`src/rtl/watch_pkg.sv`:
```
// Shared constants and helpers for the watch display path.
//   SEG_*    : active-low {g,f,e,d,c,b,a} patterns for digits, dash and blank
//   IDX_*    : digit slot numbers, slot 0 = seconds ones .. slot 5 = hours tens
//   *_MAX    : largest legal value of each time field
//   time_t   : one snapshot of the time inputs
//   to_bcd   : binary 0..63 to {tens, ones} BCD
package watch_pkg;

  localparam logic [6:0] SEG_0    = 7'h40;
  localparam logic [6:0] SEG_1    = 7'h79;
  localparam logic [6:0] SEG_2    = 7'h24;
  localparam logic [6:0] SEG_3    = 7'h30;
  localparam logic [6:0] SEG_4    = 7'h19;
  localparam logic [6:0] SEG_5    = 7'h12;
  localparam logic [6:0] SEG_6    = 7'h02;
  localparam logic [6:0] SEG_7    = 7'h78;
  localparam logic [6:0] SEG_8    = 7'h00;
  localparam logic [6:0] SEG_9    = 7'h10;
  localparam logic [6:0] SEG_DASH = 7'h3F;
  localparam logic [6:0] SEG_OFF  = 7'h7F;

  localparam logic [2:0] IDX_SEC_ONES = 3'd0;
  localparam logic [2:0] IDX_SEC_TENS = 3'd1;
  localparam logic [2:0] IDX_MIN_ONES = 3'd2;
  localparam logic [2:0] IDX_MIN_TENS = 3'd3;
  localparam logic [2:0] IDX_HR_ONES  = 3'd4;
  localparam logic [2:0] IDX_HR_TENS  = 3'd5;

  localparam logic [5:0] SEC_MAX = 6'd59;
  localparam logic [5:0] MIN_MAX = 6'd59;
  localparam logic [4:0] HR_MAX  = 5'd23;

  typedef struct packed {
    logic [5:0] sec;
    logic [5:0] min;
    logic [4:0] hr;
  } time_t;

  // Binary to two BCD digits; callers zero-extend narrower fields.
  function automatic logic [7:0] to_bcd(input logic [5:0] v);
    logic [5:0] tens_v;
    logic [5:0] ones_v;
    tens_v = v / 6'd10;
    ones_v = v % 6'd10;
    return {tens_v[3:0], ones_v[3:0]};
  endfunction

endpackage

```
`src/rtl/watch_display_if.sv`:
```
// Time-in / display-out bundle between the watch counter and the display driver.
//   seconds/minutes/hours : binary time from the counter
//   seg_n/dp_n/an_n/frame : display pins and snapshot strobe
// master = time source / pin observer, slave = watch_display.
interface watch_display_if;
  logic [5:0] seconds;
  logic [5:0] minutes;
  logic [4:0] hours;
  logic [6:0] seg_n;
  logic       dp_n;
  logic [5:0] an_n;
  logic       frame;

  modport master (output seconds, minutes, hours, input seg_n, dp_n, an_n, frame);
  modport slave  (input seconds, minutes, hours, output seg_n, dp_n, an_n, frame);
endinterface

```
`src/rtl/seg7_encode.sv`:
```
// One BCD digit (or a dash) to an active-low 7-segment pattern {g,f,e,d,c,b,a}.
//   bcd   in  4  digit 0..9 (10..15 show blank)
//   dash  in  1  force the dash pattern
//   seg_n out 7  active-low segments
module seg7_encode
  import watch_pkg::*;
(
  input  logic [3:0] bcd,
  input  logic       dash,
  output logic [6:0] seg_n
);

  // Pattern lookup; dash has priority over the digit value.
  always_comb begin
    seg_n = SEG_OFF;
    if (dash) begin
      seg_n = SEG_DASH;
    end else begin
      case (bcd)
        4'd0:    seg_n = SEG_0;
        4'd1:    seg_n = SEG_1;
        4'd2:    seg_n = SEG_2;
        4'd3:    seg_n = SEG_3;
        4'd4:    seg_n = SEG_4;
        4'd5:    seg_n = SEG_5;
        4'd6:    seg_n = SEG_6;
        4'd7:    seg_n = SEG_7;
        4'd8:    seg_n = SEG_8;
        4'd9:    seg_n = SEG_9;
        default: seg_n = SEG_OFF;
      endcase
    end
  end

endmodule

```
`src/rtl/watch_display.sv`:
```
// Six-digit multiplexed common-anode display driver for HH.MM.SS.
//   Clk     : system clock
//   reset_n : asynchronous active-low reset
//   bus     : slave side of watch_display_if (time in, seg_n/dp_n/an_n/frame out)
// The time is snapshotted once per scan frame (and on the first cycle after
// reset) so one frame never mixes two times. All outputs are computed from the
// next-state counters and snapshot and then registered, so the registered
// slot content lines up exactly with the registered div/idx.
module watch_display
  import watch_pkg::*;
#(
  parameter int SCAN_DIV  = 1000,
  parameter int GUARD     = 4,
  parameter int BLANK_HTZ = 1
) (
  input  logic              Clk,
  input  logic              reset_n,
  watch_display_if.slave    bus
);

  localparam int              DIV_W    = (SCAN_DIV > 1) ? $clog2(SCAN_DIV) : 1;
  localparam logic [DIV_W-1:0] DIV_LAST = DIV_W'(SCAN_DIV - 1);
  localparam logic [DIV_W-1:0] GUARD_V  = DIV_W'(GUARD);

  logic [DIV_W-1:0] div_r, div_n_s;
  logic [2:0]       idx_r, idx_n_s;
  logic             first_r;
  time_t            snap_r, snap_n_s;
  logic             wrap_s;
  logic [6:0]       seg_r, seg_n_s;
  logic             dp_r, dp_n_s;
  logic [5:0]       an_r, an_n_s;
  logic             frame_r;
  logic [7:0]       sec_bcd_s, min_bcd_s, hr_bcd_s;
  logic             sec_bad_s, min_bad_s, hr_bad_s;
  logic [3:0]       digit_s;
  logic             dash_s;
  logic             blank_s;

  // Scan counters and snapshot selection for the coming cycle.
  always_comb begin
    div_n_s = div_r;
    idx_n_s = idx_r;
    wrap_s  = 1'b0;
    if (first_r) begin
      // First cycle out of reset: take a snapshot and start slot 0 afresh.
      div_n_s = '0;
      idx_n_s = IDX_SEC_ONES;
      wrap_s  = 1'b1;
    end else if (div_r == DIV_LAST) begin
      div_n_s = '0;
      if (idx_r == IDX_HR_TENS) begin
        idx_n_s = IDX_SEC_ONES;
        wrap_s  = 1'b1;
      end else begin
        idx_n_s = idx_r + 3'd1;
      end
    end else begin
      div_n_s = div_r + DIV_W'(1);
    end
    snap_n_s = wrap_s ? '{sec: bus.seconds, min: bus.minutes, hr: bus.hours} : snap_r;
  end

  // BCD conversion and range checks on the snapshot that will be displayed.
  always_comb begin
    sec_bcd_s = to_bcd(snap_n_s.sec);
    min_bcd_s = to_bcd(snap_n_s.min);
    hr_bcd_s  = to_bcd({1'b0, snap_n_s.hr});
    sec_bad_s = (snap_n_s.sec > SEC_MAX);
    min_bad_s = (snap_n_s.min > MIN_MAX);
    hr_bad_s  = (snap_n_s.hr > HR_MAX);
  end

  // Digit mux for the slot being entered.
  always_comb begin
    digit_s = 4'd0;
    dash_s  = 1'b0;
    case (idx_n_s)
      IDX_SEC_ONES: begin digit_s = sec_bcd_s[3:0]; dash_s = sec_bad_s; end
      IDX_SEC_TENS: begin digit_s = sec_bcd_s[7:4]; dash_s = sec_bad_s; end
      IDX_MIN_ONES: begin digit_s = min_bcd_s[3:0]; dash_s = min_bad_s; end
      IDX_MIN_TENS: begin digit_s = min_bcd_s[7:4]; dash_s = min_bad_s; end
      IDX_HR_ONES:  begin digit_s = hr_bcd_s[3:0];  dash_s = hr_bad_s;  end
      IDX_HR_TENS:  begin digit_s = hr_bcd_s[7:4];  dash_s = hr_bad_s;  end
      default:      begin digit_s = 4'd0;           dash_s = 1'b1;      end
    endcase
  end

  seg7_encode u_enc (
    .bcd   (digit_s),
    .dash  (dash_s),
    .seg_n (seg_n_s)
  );

  // Anode and separator decode; the guard window keeps every anode off.
  always_comb begin
    blank_s = (BLANK_HTZ != 0) && (idx_n_s == IDX_HR_TENS) && !hr_bad_s &&
              (hr_bcd_s[7:4] == 4'd0);
    if ((div_n_s < GUARD_V) || blank_s) begin
      an_n_s = 6'h3F;
    end else begin
      an_n_s = ~(6'b000001 << idx_n_s);
    end
    if (((idx_n_s == IDX_MIN_ONES) || (idx_n_s == IDX_HR_ONES)) && !snap_n_s.sec[0]) begin
      dp_n_s = 1'b0;
    end else begin
      dp_n_s = 1'b1;
    end
  end

  // State and registered outputs.
  always_ff @(posedge Clk or negedge reset_n) begin
    if (!reset_n) begin
      div_r   <= '0;
      idx_r   <= IDX_SEC_ONES;
      first_r <= 1'b1;
      snap_r  <= '0;
      seg_r   <= SEG_OFF;
      dp_r    <= 1'b1;
      an_r    <= 6'h3F;
      frame_r <= 1'b0;
    end else begin
      div_r   <= div_n_s;
      idx_r   <= idx_n_s;
      first_r <= 1'b0;
      snap_r  <= snap_n_s;
      seg_r   <= seg_n_s;
      dp_r    <= dp_n_s;
      an_r    <= an_n_s;
      frame_r <= wrap_s;
    end
  end

  assign bus.seg_n = seg_r;
  assign bus.dp_n  = dp_r;
  assign bus.an_n  = an_r;
  assign bus.frame = frame_r;

endmodule

```
`src/flat_wrapper.sv`:
```
// flat-port wrapper written by rule: the top's interface ports become plain ports
module watch_display_flat import watch_pkg::*;
#(
  parameter int SCAN_DIV  = 1000,
  parameter int GUARD     = 4,
  parameter int BLANK_HTZ = 1
)
  (Clk, reset_n, bus_seconds, bus_minutes, bus_hours, bus_seg_n, bus_dp_n, bus_an_n, bus_frame);
  watch_display_if bus_i ();
  input  logic Clk;
  input  logic reset_n;
  input wire logic [$bits(bus_i.seconds)-1:0] bus_seconds;
  input wire logic [$bits(bus_i.minutes)-1:0] bus_minutes;
  input wire logic [$bits(bus_i.hours)-1:0] bus_hours;
  output wire logic [$bits(bus_i.seg_n)-1:0] bus_seg_n;
  output wire logic [$bits(bus_i.dp_n)-1:0] bus_dp_n;
  output wire logic [$bits(bus_i.an_n)-1:0] bus_an_n;
  output wire logic [$bits(bus_i.frame)-1:0] bus_frame;
  assign bus_i.seconds = bus_seconds;
  assign bus_i.minutes = bus_minutes;
  assign bus_i.hours = bus_hours;
  assign bus_seg_n = bus_i.seg_n;
  assign bus_dp_n = bus_i.dp_n;
  assign bus_an_n = bus_i.an_n;
  assign bus_frame = bus_i.frame;
  watch_display #(.SCAN_DIV(SCAN_DIV), .GUARD(GUARD), .BLANK_HTZ(BLANK_HTZ)) u_core (.Clk(Clk), .reset_n(reset_n), .bus(bus_i));
endmodule
```
`config.mk`:
```
export PLATFORM = asap7
export DESIGN_NAME = watch_display_flat
export DESIGN_NICKNAME = d
export VERILOG_FILES = /design/src/rtl/watch_pkg.sv /design/src/rtl/watch_display_if.sv /design/src/rtl/seg7_encode.sv /design/src/rtl/watch_display.sv /design/src/flat_wrapper.sv
export SDC_FILE = /design/constraint.sdc
export NUM_CORES = 1
export LEC_CHECK = 0
export BUFFER_PORTS_ARGS = -buffer_cell BUFx2_ASAP7_75t_R
export CELL_PAD_IN_SITES_DETAIL_PLACEMENT = 1
export CELL_PAD_IN_SITES_GLOBAL_PLACEMENT = 2
export CORE_UTILIZATION = 40
export CORNER = TC
export CTS_BUF_LIST = BUFx4_ASAP7_75t_R
export DETAILED_ROUTE_END_ITERATION = 8
export PLACE_DENSITY_LB_ADDON = 0.1
export SKIP_CTS_REPAIR_TIMING = 1
export SYNTH_ARGS = -nofsm -noshare
export SYNTH_HDL_FRONTEND = slang
export SYNTH_SLANG_ARGS = --single-unit
```
`constraint.sdc`:
```
# times in ps, capacitances in fF
create_clock -name Clk -period 555 [get_ports Clk]
set_input_delay 55.5 -clock Clk [delete_from_list [all_inputs] [get_ports Clk]]
set_output_delay 55.5 -clock Clk [all_outputs]
set_load 5 [all_outputs]
```
Word level (Yosys, flattened, before mapping)
Memories as Yosys holds them, arrays and structs flattened.
Cells that the tools add are included.
- memories kept: 1
- bits in registers: 46
- logic and storage cells: 58
- output and inout port bits: 15
- bits in latches: 0
- bits of input ports: 19
- RAM bits: 0
- ROM bits: 112
- memories (name ; words ; width ; read ports ; clocked after memory_dff ; wr ports ; line ; source):
    (no name shown) ; 16 ; 7 ; 1 ; 0 ; 0 ; seg7_encode.sv:19 ; case (bcd)
- multiplexer cells: 14
- $add $sub $neg: 2
- reductions and logical operators: 12
- bitwise operators: 1
- eq/ne operators: 7
- multiply operators: 0
- magnitude comparators: 4
- divide/modulo/power cells: 6
- shift operators: 1
- operators by type and width (cell ; count):
    4-bit one-hot mux with 6 select lines ; 1
    10-bit two-way mux ; 2
    17-bit two-way mux ; 1
    6-bit by 4-bit divider with 6-bit output, second input constant ; 2
    6-bit > comparator, second input constant ; 2
    6-bit by 4-bit modulo with 6-bit output, second input constant ; 2
    10-bit by 1-bit adder with 10-bit output, second input constant ; 1
    10-bit == test, second input constant ; 1
    10-bit by 3-bit < comparator with 1-bit output, second input constant ; 1
    3-bit == test, second input constant ; 3
    3-bit two-way mux ; 3
    7-bit two-way mux ; 1
    5-bit by 4-bit divider with 6-bit output, second input constant ; 1
    3-bit by 2-bit == test with 1-bit output, second input constant ; 2
    5-bit by 4-bit modulo with 6-bit output, second input constant ; 1
    6-bit two-way mux ; 1
    6-bit inverter ; 1
    2-bit OR reduction ; 3
    1-bit by 3-bit << shifter with 6-bit output, first input constant ; 1
    5-bit > comparator, second input constant ; 1
    4-bit zero test ; 1
    1-bit two-way mux ; 4
    3-bit by 1-bit adder with 3-bit output, second input constant ; 1
    3-bit by 1-bit == test with 1-bit output, second input constant ; 1
    other kinds (5) ; 9

Depth between registers and ports, before layout
- depth in word-level cells: 11
- depth in mapped cells: 15
- mapped depth without buffers: 12

Hierarchy
Synthesis repeated with hierarchy kept, for this count alone.
- cell total of the unflattened synthesis: 331
- area, all modules: 46.350 um^2
- by module, submodules not included (module ; cells each ; seq. area each (um^2) ; instances ; area each (um^2)):
    watch_display ; 299 ; 17.438 ; 1 ; 43.230
    seg7_encode ; 32 ; 0.000 ; 1 ; 3.120

Least setup slack after synthesis
OpenSTA, ideal clock, no wires.
- path type: register -> register
- start point: register u_core.div_r[0]
- end point: register u_core.seg_r[3], in the netlist u_core.bus.seg_n[3]
- arrival time: 505.8 ps
- setup time: 21.3 ps
- path slack: 27.9 ps
- stages on the path, launching flop included: 15
- clock period less this slack: 527.1 ps
- cell sequence: DFFASRHQNx1 > OR3x1 > BUFx6f > OR4x1 > BUFx6f > AND3x1 > OA211x2 > BUFx3 > OR3x1 > AND2x2 > OA211x2 > OR5x1 > NAND3x1 > OA21x2 > AO221x1
- longest elaborated chain between the ends: 8
- elaborated cells on any way between the ends: 28
- those cells by class: div (6); order compare (3); eq/ne (6); mux (8); reduce/logical (4); memory (1)
- ends and longest elaborated chain (item ; line ; source):
    from (decl) ; watch_display.sv:25 ; logic [DIV_W-1:0] div_r, div_n_s;
    from (signal assigned) ; watch_display.sv:123 ; div_r <= div_n_s;
    10-bit == test * ; watch_display.sv:50 ; end else if (div_r == DIV_LAST) begin
    1-bit two-way mux ; watch_display.sv:50 ;
    1-bit two-way mux ; watch_display.sv:45 ; if (first_r) begin
    17-bit two-way mux ; watch_display.sv:61 ; snap_n_s = wrap_s ? '{sec: bus.seconds, min: bus.minutes, hr: bus.hours} : snap_r;
    6-bit by 4-bit divider with 6-bit output (tied with other cells) ; watch_pkg.sv:43 ; tens_v = v / 6'd10;
    4-bit one-hot mux with 6 select lines ; watch_display.sv:78 ; case (idx_n_s)
    memory read 16 x 7 bit ; n/a ;
    7-bit two-way mux * ; seg7_encode.sv:16 ; if (dash) begin
    via u_core.seg_n_s[3] ; watch_display.sv:30 ; logic [6:0] seg_r, seg_n_s;
    to (signal assigned) ; watch_display.sv:127 ; seg_r <= seg_n_s;
    to (decl) ; watch_display.sv:30 ;
Mark *: on every way through the listed nets, which the timed path passes. The rest lies on a longest branch.

Worst setup path in the final report
- start point: register u_core.div_r[6]
- end point: register u_core.seg_r[3], in the netlist u_core.bus.seg_n[3]
The elaborated chain is that of the path after synthesis.

==> impl_results.md <==
* YS warnings at 1
* Status: finished, final reports clean
* GPL Wtd Cong at about 0.55
* CTS max path bufs at 2
* Final net count at 417
* Final wirelength at 896 um
* Vias in the first global route at 2810
* Share of post-route cells with drive strength above 1 at between 30% and 40%
* Register area share after synthesis at 39.6%
* Number of unique standard cell types used by synthesis at 41
* Inserted Diodes at 0
* Hold WC Path Type: in -> reg
* Overflow after GRT at 0
* Die ar. at between 150 and 200 um2
* Critical Path Fanout Max at 18
* Slew @ Worst Pin at 227 ps
* M4 wire length at 60 um
* Vias post-DR at roughly 3100
* Fin cells at around 470
* FMAX at 1850 MHz
* Initial Util at 41.2%
* Clock Latency Late Sink at 59 ps
* Die Ht at 12.5 um
* Area growth from synthesis to layout at 15.7%
* Final Hold Viols at 0
* Slew headroom at 29.2%
* Dpl cells at between 400 and 500
* HPWL Detailed at 697 um
* Final TNS setup at 0 ps
* WHS at roughly 18 ps
* Clk sinks at between 40 and 50
* CP startpoint kind: register
* Clock Skew at approximately 5 ps
* Period utilization at 97.2%
* Yosys reg bits at 46
* Critical Path RT at 608 ps
* Synth Area per Inst at 0.140 um2
* Synthesized area at 44.1 um2
* Worst Path Arrival at 592 ps
* Fillcell total at between 700 and 800
* Site Rows at 38
* DRT M2 WL at 390 um
* First-pass GRT wire length at 1440 um
* M3 wire length at 431 um
* ANT nets after route at 0
* Predominant post-synthesis flop cell: DFFASRHQNx1
* Wire per inst at roughly 1.9 um
* Max-cap viol count at 0
* Core area at about 110 um2
* Remaining routing DRC violations at 0
* Leak at 35.0 nW
* First-pass iteration count of the detailed router at 2
* Reg2Reg Depth at 11
* CTS tree: built
* Reg clk slew, reported paths at about 27 ps
* RSZ-0062 raised after global routing: no
* CTS Buf Count at 5
* Root buffer cell: BUFx4
* I/O pins at 34
* Pwr Total at 0.208 mW
* Largest net degree at the start of global routing at 47
* All-layer global routing usage at 7.30%
* Worst Setup Path Type: reg -> reg
* VDD IR max at approximately 1.9 mV
* # H-tree levels at 2
* Mapped Cells at between 300 and 400
* Crit path capture type: register
* Starting DRT DRC Count at 39
* Vias/cell at around 6.5
* Hold Path Stages at 2
* I/O Buffers at 33
* Tmin final at 540 ps
* Endpoints failing setup at 0
* Post-route cell area at 51.0 um2
* DP Area at 49.9 um2
* Power per cell area at slightly above 4000 nW/um2
* Die width at 12.5 um
* Ys async rst share at 100%
* Max-slew violation count at 0
## synth_stat cells (2+ instances only)
cell	number	area share, %
OR4x1	6	1.4
OR2x2	8	1.6
NAND3x1	2	0.73
DFFASRHQNx1	46	40
BUFx3	6	1.2
INVx2	2	0.26
OR3x1	16	3.2
AND2x2	15	3.0
AO22x1	7	2.1
OA21x2	13	3.0
AND4x1	5	1.2
AO221x1	6	2.0
AOI21x1	4	1.1
NOR3x1	4	1.5
MAJx2	4	1.2
OAI21x1	5	1.3
AO21x1	11	2.2
NAND2x1	34	6.8
AND3x1	18	3.6
BUFx2	10	1.7
XNOR2x2	4	1.5
OR5x1	2	0.53
BUFx6f	3	0.99
AOI221x1	5	2.3
OA211x2	8	2.1
NOR2x1	11	2.2
OAI22x1	4	1.3
INVx1	34	3.4
XOR2x2	3	1.1
OA22x2	8	2.6
## flip-flops by register name (all words and copies together), names as in the netlist
register and cells:
u_core.snap_r 17, u_core.div_r 10, u_core.bus.seg_n 7, u_core.bus.an_n 6
u_core.idx_r 3, u_core.bus.dp_n 1, u_core.bus.frame 1, u_core.first_r 1
## metal layers
metal | share of wire (%) | up-vias | track usage (%)
M4 | 6.7 | 16 | 2.25
M2 | 44 | 1734 | 17.5
M3 | 48 | 122 | 14.4
M6 | 0 | 0 | 0
M1 | - | 1211 | -
M7 | 0 | - | 0
M5 | 1.6 | 0 | 1.60
## cell type report
cell class,instances,area [um2],area share (%)
tie cells,47,2.06,4.03
flip-flops and latches,46,17.4,34.2
well taps,76,2.22,4.35
repair buffers,51,3.98,7.81
inverters,36,1.60,3.15
multi-input cells,211,23.1,45.2
clock buffers,5,0.510,1.00
clock inverters,2,0.131,0.257
## cell usage in the layout (no fill, tap or decap), types with 2 or more instances in the layout
cell / n
OAI22x1: 4
INVx2: 3
NAND3x1: 2
OA22x2: 8
OR2x2: 8
AND3x1: 18
AOI221x1: 5
OR5x1: 2
AND4x1: 5
DFFASRHQNx1: 46
AND2x2: 15
OA21x2: 13
MAJx2: 4
XOR2x2: 3
AO22x1: 7
OR3x1: 16
BUFx4: 5
TIEHIx1: 46
NOR3x1: 4
INVx1: 34
OR4x1: 5
OA211x2: 8
AO221x1: 6
OAI21x1: 5
AO21x1: 11
NOR2x1: 10
XNOR2x2: 4
NOR2x2: 2
BUFx2: 33
AOI21x1: 4
NAND2x1: 34
BUFx3: 18
## logic make-up after synthesis
group / after synthesis / share of synthesized area [%]
other: 2 / 0.199
XOR/XNOR: 8 / 2.95
AO/OA/AOI/OAI: 76 / 21.9
buffers and inverters: 56 / 8.07
AND/OR/NAND/NOR: 123 / 26.1
adder cells (fa/ha/maj): 4 / 1.19
flip-flops: 46 / 39.6
## where the power goes
group,switching (mW),internal [mW],leakage (nW)
clock,0.0314,0.0177,0.725
sequential,0.00377,0.0846,8.05
combinational,0.0397,0.0314,26.2
total,0.0748,0.134,35.0
## final timing paths
kind	endpoint	slack, ps	from
worst max-delay path	u_core.bus.seg_n[3]	15	u_core.div_r[6]
worst min-delay path	u_core.snap_r[0]	18	bus_hours[0]
worst max register to register	u_core.bus.seg_n[3]	15	u_core.div_r[6]
worst min register to register	u_core.snap_r[5]	66	u_core.snap_r[5]
max in group asynchronous	u_core.first_r	417	reset_n
min in group asynchronous	u_core.bus.frame	39	reset_n
## critical path: stages (launching register included)
cell         delay (ps)
DFFASRHQNx1          77
OR4x1                48
OR3x1                44
OA21x2               55
OA22x2               47
AO22x1               41
AO21x1               33
AO22x1               29
AO33x2               45
NOR3x1               34
XNOR2x2              46
AO221x1              29
## through the flow
stage	util [%]	setup WS (ps)
floorplan	-	27.9
global placement	46.7	15.8
detailed placement	46.7	12.4
CTS	47.3	7.45
global route	47.7	1.39
finish	47.7	15.5
No activity file was read; power rests on OpenSTA's default activity.
